### config.mk
export PLATFORM = asap7
export DESIGN_NAME = stepper_io_array
export DESIGN_NICKNAME = d
export VERILOG_FILES = /design/src/rtl/stepper_io_array.sv
export SDC_FILE = /design/constraint.sdc
export NUM_CORES = 1
export LEC_CHECK = 0
export ABC_AREA = 1
export ABC_CLOCK_PERIOD_IN_PS = 710
export BUFFER_PORTS_ARGS = -buffer_cell BUFx2_ASAP7_75t_R
export CORE_UTILIZATION = 40
export CORNER = BC
export DETAILED_ROUTE_END_ITERATION = 7
export PLACE_DENSITY_LB_ADDON = 0.05
export SLEW_MARGIN = 5
export SYNTH_ARGS = -nofsm -noshare
export SYNTH_HDL_FRONTEND = slang
export SYNTH_SLANG_ARGS = --single-unit
### constraint.sdc
# times in ps, capacitances in fF
create_clock -name clk -period 710 [get_ports clk]
set_clock_uncertainty 15 [all_clocks]
set_input_delay 71 -clock clk [delete_from_list [all_inputs] [get_ports clk]]
set_output_delay 71 -clock clk [all_outputs]
set_load 1 [all_outputs]
### src/rtl/stepper_io_array.sv
// Memory-mapped multi-channel stepper pulse generator for the CPU I/O space.
// Each channel runs an IDLE/HIGH/LOW pulse FSM with its own half-period, step count and position.
module stepper_io_array #(
  parameter int NUM_CH       = 4,
  parameter int COUNT_W      = 24,
  parameter int PERIOD_W     = 20,
  parameter int POS_W        = 32,
  parameter int RESET_PERIOD = 50000
) (
  input  logic              clk,
  input  logic              rst_n,
  input  logic [31:0]       io_addr,
  input  logic [31:0]       io_wdata,
  input  logic              io_we,
  input  logic              io_re,
  output logic [31:0]       io_rdata,
  output logic [NUM_CH-1:0] step,
  output logic [NUM_CH-1:0] dir,
  output logic              irq
);

  typedef enum logic [1:0] {IDLE = 2'd0, HIGH = 2'd1, LOW = 2'd2} state_t;

  localparam logic [1:0] REG_CMD    = 2'd0;
  localparam logic [1:0] REG_PERIOD = 2'd1;
  localparam logic [1:0] REG_STATUS = 2'd2;
  localparam logic [1:0] REG_POS    = 2'd3;

  state_t                     state      [NUM_CH];
  state_t                     state_nxt  [NUM_CH];
  logic        [PERIOD_W-1:0] hc         [NUM_CH];
  logic        [PERIOD_W-1:0] hc_nxt     [NUM_CH];
  logic        [PERIOD_W-1:0] period     [NUM_CH];
  logic        [PERIOD_W-1:0] period_nxt [NUM_CH];
  logic        [COUNT_W-1:0]  rem        [NUM_CH];
  logic        [COUNT_W-1:0]  rem_nxt    [NUM_CH];
  logic signed [POS_W-1:0]    pos        [NUM_CH];
  logic signed [POS_W-1:0]    pos_nxt    [NUM_CH];

  logic [NUM_CH-1:0] done, done_nxt;
  logic [NUM_CH-1:0] err, err_nxt;
  logic [NUM_CH-1:0] irq_en, irq_en_nxt;
  logic [NUM_CH-1:0] dir_nxt;
  logic [NUM_CH-1:0] hit;
  logic [31:0]       rdata_nxt;
  logic              irq_nxt;

  logic       sel;
  logic [3:0] ch_idx;
  logic [1:0] reg_idx;
  logic       ch_ok;
  logic       wr_en;
  logic       rd_en;
  logic       unused_bits;

  assign sel     = io_addr[12];
  assign ch_idx  = io_addr[7:4];
  assign reg_idx = io_addr[3:2];
  assign ch_ok   = int'(ch_idx) < NUM_CH;
  assign wr_en   = io_we && sel && ch_ok;
  assign rd_en   = io_re && sel;
  assign unused_bits = ^{io_addr[31:13], io_addr[11:8], io_addr[1:0]};

  // A programmed half-period of 0 behaves like 1 so the FSM always advances.
  function automatic logic [PERIOD_W-1:0] eff_period(input logic [PERIOD_W-1:0] per);
    return (per == '0) ? PERIOD_W'(1) : per;
  endfunction

  function automatic logic [COUNT_W-1:0] step_mag(input logic signed [31:0] cmd);
    logic [31:0] mag;
    mag = cmd[31] ? 32'(-cmd) : 32'(cmd);
    return mag[COUNT_W-1:0];
  endfunction

  always_comb begin
    hit = '0;
    for (int c = 0; c < NUM_CH; c++) begin
      hit[c] = wr_en && (ch_idx == 4'(c));
    end
  end

  always_comb begin
    for (int c = 0; c < NUM_CH; c++) begin
      step[c] = (state[c] == HIGH);
    end
  end

  always_comb begin
    done_nxt   = done;
    err_nxt    = err;
    irq_en_nxt = irq_en;
    dir_nxt    = dir;
    for (int c = 0; c < NUM_CH; c++) begin
      state_nxt[c]  = state[c];
      hc_nxt[c]     = hc[c];
      period_nxt[c] = period[c];
      rem_nxt[c]    = rem[c];
      pos_nxt[c]    = pos[c];

      if (hit[c] && reg_idx == REG_PERIOD) period_nxt[c] = io_wdata[PERIOD_W-1:0];

      // Clears are applied first so a done-set later in this block wins.
      if (hit[c] && reg_idx == REG_STATUS) begin
        if (io_wdata[0]) done_nxt[c]   = 1'b0;
        if (io_wdata[1]) err_nxt[c]    = 1'b0;
        if (io_wdata[2]) irq_en_nxt[c] = 1'b1;
      end

      case (state[c])
        IDLE: begin
          if (hit[c] && reg_idx == REG_CMD) begin
            if (io_wdata == 32'd0) begin
              done_nxt[c] = 1'b1;
            end else begin
              dir_nxt[c]   = ~io_wdata[31];
              rem_nxt[c]   = step_mag(io_wdata);
              done_nxt[c]  = 1'b0;
              state_nxt[c] = HIGH;
              hc_nxt[c]    = eff_period(period[c]);
            end
          end
        end
        HIGH, LOW: begin
          if (hit[c] && reg_idx == REG_CMD) err_nxt[c] = 1'b1;
          if (hit[c] && reg_idx == REG_POS) begin
            state_nxt[c] = IDLE;
            rem_nxt[c]   = '0;
            done_nxt[c]  = 1'b1;
          end else if (hc[c] > PERIOD_W'(1)) begin
            hc_nxt[c] = hc[c] - PERIOD_W'(1);
          end else if (state[c] == HIGH) begin
            state_nxt[c] = LOW;
            hc_nxt[c]    = eff_period(period[c]);
          end else begin
            rem_nxt[c] = rem[c] - COUNT_W'(1);
            pos_nxt[c] = dir[c] ? pos[c] + POS_W'(1) : pos[c] - POS_W'(1);
            if (rem[c] == COUNT_W'(1)) begin
              state_nxt[c] = IDLE;
              done_nxt[c]  = 1'b1;
            end else begin
              state_nxt[c] = HIGH;
              hc_nxt[c]    = eff_period(period[c]);
            end
          end
        end
        default: state_nxt[c] = IDLE;
      endcase
    end
  end

  // Read path samples current state, so a same-cycle write is seen by the next read.
  always_comb begin
    rdata_nxt = io_rdata;
    if (rd_en) begin
      rdata_nxt = '0;
      for (int c = 0; c < NUM_CH; c++) begin
        if (ch_idx == 4'(c)) begin
          case (reg_idx)
            REG_PERIOD: rdata_nxt = 32'(period[c]);
            REG_STATUS: rdata_nxt = {state[c] != IDLE, done[c], err[c], irq_en[c], 28'(rem[c])};
            REG_POS:    rdata_nxt = 32'(pos[c]);
            default:    rdata_nxt = '0;
          endcase
        end
      end
    end
  end

  assign irq_nxt = |(done & irq_en);

  always_ff @(posedge clk or negedge rst_n) begin
    if (!rst_n) begin
      for (int c = 0; c < NUM_CH; c++) begin
        state[c]  <= IDLE;
        hc[c]     <= '0;
        period[c] <= PERIOD_W'(RESET_PERIOD);
        rem[c]    <= '0;
        pos[c]    <= '0;
      end
      done     <= '0;
      err      <= '0;
      irq_en   <= '0;
      dir      <= '0;
      irq      <= 1'b0;
      io_rdata <= '0;
    end else begin
      for (int c = 0; c < NUM_CH; c++) begin
        state[c]  <= state_nxt[c];
        hc[c]     <= hc_nxt[c];
        period[c] <= period_nxt[c];
        rem[c]    <= rem_nxt[c];
        pos[c]    <= pos_nxt[c];
      end
      done     <= done_nxt;
      err      <= err_nxt;
      irq_en   <= irq_en_nxt;
      dir      <= dir_nxt;
      irq      <= irq_nxt;
      io_rdata <= rdata_nxt;
    end
  end

endmodule

### Word-level counts from Yosys, hierarchy flattened

Index checks and enable logic that the tools add are counted.

* flip-flop bits (word level): 441
* bits in latches: 0
* RAM bits: 0
* memory bits (read-only): 0
* input port bits: 68
* output and inout bits: 41
* logic and storage cells: 322
* memories: 0

* $add $sub $neg: 17
* multipliers: 0
* div/mod/pow operators: 0
* magnitude comparators: 5
* eq/ne operators: 42
* shift-type cells: 0
* mux-type cells: 140
* bitwise operators: 15
* reduce and logical (&&, ||, !) cells: 71

Operators by type and width (number)
* two-way mux 20 bit: 28
* two-way mux 24 bit: 18
* case mux 32 bit (3 select lines): 4
* two-way mux 32 bit: 8
* case mux 24 bit (2 select lines): 4
* case mux 20 bit (2 select lines): 4
* adder 32 x 2 -> 32 bit (second input constant): 4
* subtractor 32 x 2 -> 32 bit (second input constant): 4
* == test 24 x 1 -> 1 bit (second input constant): 4
* subtractor 24 x 1 -> 24 bit (second input constant): 4
* greater-than comparator 20 x 1 -> 1 bit (second input constant): 4
* logical NOT 20 bit: 4
* subtractor 20 x 1 -> 20 bit (second input constant): 4
* two-way mux 1 bit: 49
* AND reduction 5 bit: 8
* two-way mux 2 bit: 17
* logical NOT 32 bit: 1
* inequality test 2 bit (second input constant): 12
* inequality test 3 bit (second input constant): 8
* negation 24 bit: 1
* AND reduction 3 bit: 8
* logical AND 1 bit: 23
* inequality test 4 bit (second input constant): 4
* case mux 2 bit (2 select lines): 4
* 15 further kinds: 61

### Logic depth before layout (Yosys ltp)

Gate-level depths: netlist of run 1.

* depth after elaboration: 10
* gate-level depth with buffers: 13
* mapped depth without buffers: 12

### Worst setup path after synthesis of run 1

OpenSTA, ideal clock, no wires.

* path type: in2reg
* from: in io_wdata[1]
* to: reg rem[0] (netlist bit)
* arrival time: 268.0 ps
* path slack: 412.3 ps
* stages: 13
* path buffers: 2
* cells stage by stage: BUFx6f NOR2x2 NAND2x2 NOR2x2 NAND2x2 NOR2x2 NAND2x2 NAND2x2 AOI21x1 NAND2x2 BUFx6f NAND2x1 OA21x2

* longest elaborated chain between the ends: 3

RTL lines
* from (decl): line 13 `input logic [31:0] io_wdata,`
* logical NOT 32 bit: line 112 `if (io_wdata == 32'd0) begin`
* inequality test 2 bit (no source line)
* AND reduction 5 bit (no source line)
* to (signal, indexed assignment): line 191 `rem[c] <= rem_nxt[c];`
* to (decl): line 35 `logic [COUNT_W-1:0] rem [NUM_CH];`

No other way between the ends.
A chain may end at the register's enable or synchronous reset.

### Final worst setup path of run 1

* from: reg state[0] (netlist bit)
* to: reg rem[12] (netlist bit)

* longest elaborated chain between the ends: 4

RTL lines
* from (decl): line 29 `state_t state [NUM_CH];`
* from (signal, indexed assignment): line 188 `state[c] <= state_nxt[c];`
* == test 2 x 1 -> 1 bit or == test 2 bit (tied branches): line 109, 131
* OR reduction 2 bit: line 109 `case (state[c])`
* inequality test 3 bit (no source line) or nonzero test 2 bit (tied branches)
* AND reduction 5 bit (no source line)

Parallel ways exist; a longest one is shown, timed or not.

==> results_dict.tcl, run 1 <==
set metrics [dict create \
    yosys_warnings 1 \
    die_area_um2 1630 \
    max_slew_margin_pct -5.86 \
    place.gp.congestion 0.610 \
    grt_max_degree 116 \
    antenna_left 0 \
    layout_worst_path_cycle_share_pct 71.8 \
    fin_tns_setup_ps 0 \
    drt-vias-per-instance 7.98 \
    violations "max-slew violations" \
    ys.flop_type "DFFASRHQNx1" \
    status "finished with violations" \
    htree_levels 1 \
    clk_root_buffer_cell "BUFx8" \
    numCtsBuffers 29 \
    setup_viol 0 \
    p_switching_mw 2.64 \
    slew_viol_final 27 \
    io_buffers 83 \
    final-hold-violation-count 0 \
    path_class "register to register" \
    grt_pass1_wl_um 25400 \
    p_total_mw 5.50 \
    nNetsFinal 5316 \
    clock_path_buffers 3 \
    clkPwrFrac_pct 15.0 \
    async_reset_ff_share_pct 100 \
    register_area_um2 167 \
    via_count 44800 \
    synth_cells 4849 \
    p_int_mw 2.86 \
    path_clk_slew_ps 14 \
    multi_input_area_um2 375 \
    fin_hold_ws_ps 7.01 \
    irDropWorstVdd_mv 4.83 \
    max_slew.worst_pin.slew_ps 339 \
    synth_top_cell_by_area "DFFASRHQNx1" \
    drt_wl_total_um 18200 \
    synth_cell_type_count 41 \
    arrival_ps 560 \
    grt_pass1_vias 37600 \
    globalRouteTotalUtil_pct 13.1 \
    drtIter0Drc 875 \
    synth_comb_area_leader "compound AO/OA/AOI/OAI gates" \
    drc 0 \
    cts_tree "built" \
    synth_commonest_cells "INVx1 (672), NAND2x1 (630), NOR2x1 (564), AO21x1 (477), DFFASRHQNx1 (441)" \
    start_util_pct 40.4 \
    reg2reg_slack_ps 200 \
    syn-cell-area_um2 589 \
    syn_to_final_growth_pct 6.05 \
    dpl.cell_count 5556 \
    cts.sinks 441 \
    fill_cells 8008 \
    p_leak_nw 359 \
    drive_gt1_share_pct 18.5 \
    synth_xor_area_share_pct 9.94 \
    finalCriticalPeriod_ps 510 \
    grt_overflow 0 \
    startpoint_type "register" \
    p_per_area_nw_per_um2 8800 \
    syn_avg_cell_area_um2 0.121 \
    ys_top_cells_by_area "DFFASRHQNx1 (28%), NAND2x1 (9.4%), NOR2x1 (8.4%)" \
    fmax_mhz 1960 \
    ys_seq_elements 441 \
    die_w_um 40.4 \
    min_path_type "input pin to register" \
    rows 141 \
    ios 109 \
    swShare_pct 48.0 \
    synth.most_common_cell "INVx1" \
    insertion_delay_ps 86 \
    seq_power_share_pct 25.1 \
    wl_per_cell_um 3.24 \
    die_h_um 40.4 \
    synth_top_cell_area_share_pct 28.4 \
    ys_seq_area_share_pct 28.4 \
    end_kind "register" \
    rsz0062_at_grt "false" \
    synth_fa_ha_area_share_pct 0.139 \
    fin_cells 5619 \
    synth_compound_area_share_pct 27.8 \
    core-area_um2 1460 \
    cp_max_fo 40 \
    dr.pass1.iters 4 \
    cts_setup_buffers 0 \
    synthSimpleGateAreaFrac_pct 25.8 \
    hpwl_um 14100 \
    cp.required_ps 760 \
    maxCapViolCount 0 \
    p_comb_share_pct 59.9 \
    insertedDiodeCount 0 \
]
==> per-stage QoR <==
stage                     worst slack, ps  cell area, um2  utilization, %
after floorplan                       412             608               -
after global placement                187             611            41.9
after detailed placement              186             612            42.0
after CTS                             229             624            42.8
after global routing                  192             624            42.8
final                                 200             624            42.8
==> state kept, by name (all words and copies together), names as in the netlist <==
name,cells
pos,128
rem,96
hc,80
period,80
io_rdata,32
state,8
dir,4
done,4
err,4
irq_en,4
irq,1
==> kinds of logic after synthesis <==
kind of cell / after synthesis
AND/OR/NAND/NOR: 1649
AO/OA/AOI/OAI: 1505
buffers and inverters: 884
flip-flops: 441
XOR/XNOR: 365
adder cells (fa/ha/maj): 4
other: 1
==> power by group through the flow <==
stage,sequential (mW),clock (mW),combinational [mW]
4_1_cts,1.38,0.835,3.28
6_report,1.38,0.825,3.29
3_5_place_dp,1.39,0,3.27
3_3_place_gp,1.39,0,3.25
5_1_grt,1.39,0.863,3.43
2_1_floorplan,1.32,0,3.00
==> metal layers <==
| metal | routed length [um] | vias to the layer above | track usage (%) |
|---|---|---|---|
| M1 | - | 16100 | - |
| M2 | 7570 | 26200 | 32.9 |
| M3 | 8810 | 2340 | 26.5 |
| M4 | 1550 | 166 | 2.92 |
| M5 | 284 | 8 | 1.40 |
| M6 | 0 | 6 | 0 |
| M7 | 8 | - | 0 |
==> path summary, 6_finish.rpt <==
check / start / end / cells after the start
max: state[0]$_DFFE_PN0P_ / rem[12]$_DFFE_PN0P_ / 10
min: io_wdata[19] / period[39]$_DFFE_PN0P_ / 3
max reg2reg: state[0]$_DFFE_PN0P_ / rem[12]$_DFFE_PN0P_ / 10
min reg2reg: io_rdata[19]$_DFFE_PN0P_ / io_rdata[19]$_DFFE_PN0P_ / 1
max in group asynchronous: rst_n / pos[104]$_DFFE_PN0P_ / 5
min in group asynchronous: rst_n / dir[1]$_DFFE_PN0P_ / 3
==> final cells by class <==
class / count / area share [%]
Timing Repair Buffer: 122 / 1.64
Tap cell: 353 / 1.65
Clock buffer: 35 / 1.62
Multi-Input combinational cell: 3523 / 60.1
Clock inverter: 18 / 0.266
Tie cell: 441 / 3.09
Sequential cell: 441 / 26.8
Inverter: 686 / 4.84
==> worst max-delay path, stage by stage (launching register included) <==
cell and delay, ps:
DFFASRHQNx1 49, INVx1 21, NOR2x1 17, NOR2x1 64, INVx2 46, NAND2x1 75
NOR2x1 29, AOI21x1 34, NAND2x2 46, NAND2x1 26, OA21x2 19
==> layout by cell type, fill, tap and decap left out, types with 26 or more instances in the layout <==
master       netlist  layout
INVx1            672     671
AO22x1            79      79
AND4x1            57      57
BUFx16f            0      27
TIEHIx1            1     441
XNOR2x2          110     110
AND3x1           103     103
OA21x2           197     197
NAND2x1          630     630
AOI22x1           73      73
AOI21x1          264     264
AND2x2           165     165
NOR3x1            35      35
OAI22x1           26      26
OAI21x1          352     352
AO21x1           477     477
NAND3x1           39      39
BUFx2            159      91
DFFASRHQNx1      441     441
XOR2x2           255     255
NOR2x1           564     562
==> timing repair <==
item / in CTS / in global routing
hold buffers: 9 / 0
setup endpoints to repair: 0 / 0
resized for setup: 0 / 0
endpoints found under the hold margin: 82 / 0
No activity file was read; power rests on OpenSTA's default activity.
==> run 2, diff against run 1 <==
Settings changed: ABC_CLOCK_PERIOD_IN_PS 710 to 530.
Clock period 710 ps to 530 ps, I/O delays scaled along.
==> results_dict.tcl, run 2 (synthesis gave the netlist of run 1 again) <==
set metrics [dict create \
    status "completed" \
    finalCriticalPeriod_ps 450 \
    largest_register "pos" \
    fin_hold_ws_ps 5.97 \
    insertedDiodeCount 0 \
    fin_cells 5661 \
    cp_max_fo 39 \
    hold_depth 3 \
    p_leak_nw 363 \
    setup_viol 0 \
    largest_reg_flops 128 \
    die_h_um 40.4 \
    die_w_um 40.4 \
    top_layer "M6" \
    final_common_cell "INVx1" \
    grt_overflow 0 \
    drtIter0Drc 898 \
    io_buffers 83 \
    rows 141 \
    syn_to_final_growth_pct 6.78 \
    end_kind "register" \
    swShare_pct 47.9 \
    path_class "register to register" \
    layout_worst_path_cycle_share_pct 84.9 \
    p_total_mw 7.40 \
    min_path_type "input pin to register" \
    place.gp.congestion 0.618 \
    fill_cells 8039 \
    dpl.cell_count 5579 \
    reg_top3 "pos (128), rem (96)" \
    grt_pass1_vias 37800 \
    die_area_um2 1630 \
    p_int_mw 3.86 \
    reg2reg_depth 12 \
    fin_tns_setup_ps 0 \
    drt_wl_total_um 18300 \
    cts_tree "built" \
    drt-vias-per-instance 7.94 \
    hpwl_um 14300 \
    ios 109 \
    start_util_pct 40.4 \
    drive_gt1_share_pct 19.1 \
    rsz0062_at_grt "false" \
    path_clk_slew_ps 15 \
    clk_root_buffer_cell "BUFx8" \
    grt_pass1_wl_um 25500 \
    startpoint_type "register" \
    numCtsBuffers 29 \
    drc 0 \
    maxCapViolCount 0 \
    wl_per_cell_um 3.24 \
    p_per_area_nw_per_um2 11800 \
    via_count 45000 \
    fin_util_pct 43.1 \
    clkPwrFrac_pct 15.4 \
    max_slew_margin_pct 16.9 \
    globalRouteTotalUtil_pct 13.1 \
    core-area_um2 1460 \
    cp.required_ps 589 \
    max_slew.worst_pin.slew_ps 266 \
    irDropWorstVdd_mv 5.71 \
    fmax_mhz 2220 \
    slew_viol_final 0 \
    cts_setup_buffers 0 \
    nNetsFinal 5357 \
    seq_power_share_pct 24.9 \
    grt_max_degree 97 \
    wl_m4_um 1510 \
    mostFrequentLayoutCells "INVx1 (671), NAND2x1 (630), NOR2x1 (562)" \
    final-hold-violation-count 0 \
    htree_levels 1 \
    wl_m3_um 8840 \
    cts.sinks 441 \
    antenna_left 0 \
    clock_path_buffers 3 \
    m2_length_um 7620 \
    p_comb_share_pct 59.7 \
    p_switching_mw 3.55 \
    arrival_ps 509 \
    dr.pass1.iters 4 \
    insertion_delay_ps 86 \
]
[run 2: layout make-up]
cell class | count | area [um2] | share of cell area, %
clock buffers | 38 | 10.8 | 1.72
clock inverters | 16 | 1.71 | 0.271
inverters | 686 | 30.2 | 4.81
multi-input cells | 3523 | 375 | 59.7
flip-flops and latches | 441 | 167 | 26.6
well taps | 353 | 10.3 | 1.64
tie cells | 441 | 19.3 | 3.07
repair buffers | 163 | 13.8 | 2.19
[run 2: path summary, 6_finish.rpt]
check                                        startpoint                 endpoint  slack [ps]
worst max register to register     state[6]$_DFFE_PN0P_       hc[63]$_DFFE_PN0P_          80
max in group asynchronous                         rst_n   period[64]$_DFFE_PN1P_         393
min in group asynchronous                         rst_n   period[39]$_DFFE_PN0P_          11
worst min-delay path                         io_addr[3]         err[0]$_DFF_PN0_           6
worst min register to register  io_rdata[8]$_DFFE_PN0P_  io_rdata[8]$_DFFE_PN0P_          24
worst max-delay path               state[6]$_DFFE_PN0P_       hc[63]$_DFFE_PN0P_          80
[run 2: critical path, stage by stage, from the launching register on]
cell and delay (ps):
DFFASRHQNx1 61, INVx1 18, NOR2x1 18, NOR2x1 10, BUFx3 27, INVx2 31
OAI21x1 53, INVx2 51, NOR2x1 26, NOR3x1 14, BUFx3 31, NOR2x1 17
AO21x1 19
[run 2: timing repair]
item                                   CTS  global route
endpoints found under the hold margin  101             0
hold buffers                            27             0
setup endpoints to repair                0             0
[run 2: per-stage QoR]
| step | instance area, um2 | setup slack [ps] |
|---|---|---|
| floorplan | 608 | 239 |
| global placement | 614 | 103 |
| detailed placement | 614 | 100 |
| CTS | 628 | 96.8 |
| global route | 629 | 70.7 |
| finish | 629 | 80.1 |
[run 2: layer usage]
metal / up-vias / global-route usage, %
M2: 26300 / 32.9
M6: 0 / 0
M5: 4 / 1.65
M1: 16200 / -
M3: 2263 / 26.6
M7: - / 0
M4: 191 / 2.88
[run 2: power groups by stage]
stage / Sequential (mW) / Combinational [mW] / Clock [mW]
global placement: 1.86 / 4.37 / 0
detailed placement: 1.86 / 4.39 / 0
floorplan: 1.77 / 4.02 / 0
global route: 1.86 / 4.60 / 1.19
finish: 1.84 / 4.42 / 1.14
CTS: 1.84 / 4.40 / 1.15
==> run 3, diff against run 2 <==
Settings changed: ABC_CLOCK_PERIOD_IN_PS 530 to 440.
Clock period 530 ps to 440 ps, I/O delays scaled along.
==> results_dict.tcl, run 3 (synthesis gave the netlist of run 1 again) <==
set metrics [dict create \
    htree_levels 1 \
    fill_cells 8133 \
    insertion_delay_ps 86 \
    final_common_cell "INVx1" \
    setup_viol 0 \
    final-hold-violation-count 0 \
    max_slew.worst_pin.slew_ps 305 \
    syn_to_final_growth_pct 7.21 \
    rows 141 \
    grt_max_degree 97 \
    fmax_mhz 2720 \
    cp.required_ps 493 \
    path_class "register to register" \
    antenna_left 0 \
    setup_ws_ps 72.2 \
    reg_top3 "pos (128), rem (96)" \
    die_h_um 40.4 \
    start_util_pct 40.4 \
    status "completed" \
    io_buffers 83 \
    hpwl_um 14400 \
    ios 109 \
    arrival_ps 421 \
    place_ws_ps 63.5 \
    irDropWorstVdd_mv 6.50 \
    min_path_type "input pin to async pin" \
    dr.pass1.iters 4 \
    cts_tree "built" \
    drive_gt1_share_pct 19.6 \
    register_area_um2 167 \
    grt_pass1_vias 38300 \
    end_kind "register" \
    drt-vias-per-instance 7.94 \
    fin_cells 5693 \
    largest_register "pos" \
    maxCapViolCount 0 \
    max_slew_margin_pct 4.80 \
    numCtsBuffers 29 \
    place.gp.congestion 0.624 \
    die_w_um 40.4 \
    die_area_um2 1630 \
    globalRouteTotalUtil_pct 13.2 \
    grt_pass1_wl_um 25700 \
    drt_wl_total_um 18400 \
    p_leak_nw 366 \
    cts_resized 0 \
    finalCriticalPeriod_ps 368 \
    insertedDiodeCount 0 \
    cp_max_fo 22 \
    dpl.cell_count 5599 \
    clock_path_buffers 3 \
    core-area_um2 1460 \
    clk_root_buffer_cell "BUFx8" \
    wl_per_cell_um 3.23 \
    rsz0062_at_grt "false" \
    mostFrequentLayoutCells "INVx1 (671), NAND2x1 (630), NOR2x1 (562)" \
    slew_viol_final 0 \
    startpoint_type "register" \
    layout_worst_path_cycle_share_pct 83.6 \
    via_count 45200 \
    cts_setup_buffers 0 \
    multi_input_area_um2 375 \
    fin_tns_setup_ps 0 \
    largest_reg_flops 128 \
    drc 0 \
    path_clk_slew_ps 16 \
    nNetsFinal 5391 \
    grt_overflow 0 \
    drtIter0Drc 788 \
    p_per_area_nw_per_um2 14100 \
    cts.sinks 441 \
]
-- run 3: changes by cell type in the layout (fill, tap and decap cells not counted) --
cell	change
BUFx2	+18
BUFx3	+11
BUFx6f	+9
INVx5	-5
BUFx12	-4
BUFx8	+2
INVx3	+1
INVx4	+1
INVx8	-1
-- run 3: where the power goes --
| part | leakage [nW] | internal (mW) | switching (mW) | total [mW] |
|---|---|---|---|---|
| Combinational | 306 | 2.20 | 3.14 | 5.34 |
| Clock | 11.2 | 0.694 | 0.620 | 1.31 |
| Sequential | 48.4 | 1.73 | 0.498 | 2.22 |
| Total | 366 | 4.62 | 4.26 | 8.88 |
-- run 3: what timing repair did --
action,in CTS,in global routing
hold buffers,41,0
setup endpoints to repair,0,0
hold endpoints to repair,372,0
-- run 3: final cells by class --
type,instances,share of cell area (%)
Tie cell,441,3.06
Clock inverter,12,0.192
Tap cell,353,1.63
Sequential cell,441,26.5
Clock buffer,40,1.68
Timing Repair Buffer,197,2.69
Inverter,686,4.79
Multi-Input combinational cell,3523,59.5
-- run 3: path summary, 6_finish.rpt --
check / startpoint / to / slack [ps] / cells past startpoint
setup / recovery: state[5]$_DFFE_PN0P_ / rem[60]$_DFFE_PN0P_ / 72 / 11
hold reg to reg: io_rdata[8]$_DFFE_PN0P_ / io_rdata[8]$_DFFE_PN0P_ / 24 / 1
hold / removal: rst_n / io_rdata[29]$_DFFE_PN0P_ / 11 / 5
max in group asynchronous: rst_n / pos[101]$_DFFE_PN0P_ / 245 / 6
min in group clk: io_wdata[0] / rem[48]$_DFFE_PN0P_ / 12 / 4
setup reg to reg: state[5]$_DFFE_PN0P_ / rem[60]$_DFFE_PN0P_ / 72 / 11
-- run 3: worst max-delay path, stage by stage, from the launching register on --
cell,delay (ps)
DFFASRHQNx1,55
INVx1,15
NOR2x1,22
NOR2x2,38
INVx3,36
OAI21x1,21
NOR2x1,13
AOI21x1,18
NAND2x2,25
INVx2,40
AO21x1,29
NAND2x1,8
-- run 3: routing by layer --
layer  share of wire (%)  routed length (um)  global-route usage (%)
M5                   1.8                 330                    1.67
M2                    42                7660                    33.3
M3                    48                8850                    26.6
M4                   8.4                1540                    2.82
M7                     0                   0                       0
M6                 0.011                   2                       0
-- run 3: through the flow --
step | cell area (um2) | utilization, % | power [mW] | hold slack, ps
detailed placement | 616 | 42.3 | 7.55 | 23.5
global placement | 616 | 42.3 | 7.53 | 23.2
finish | 631 | 43.3 | 8.88 | 11.3
CTS | 631 | 43.3 | 8.87 | 1.62
global route | 631 | 43.3 | 9.18 | 5.51
floorplan | 608 | - | 6.98 | 3.21
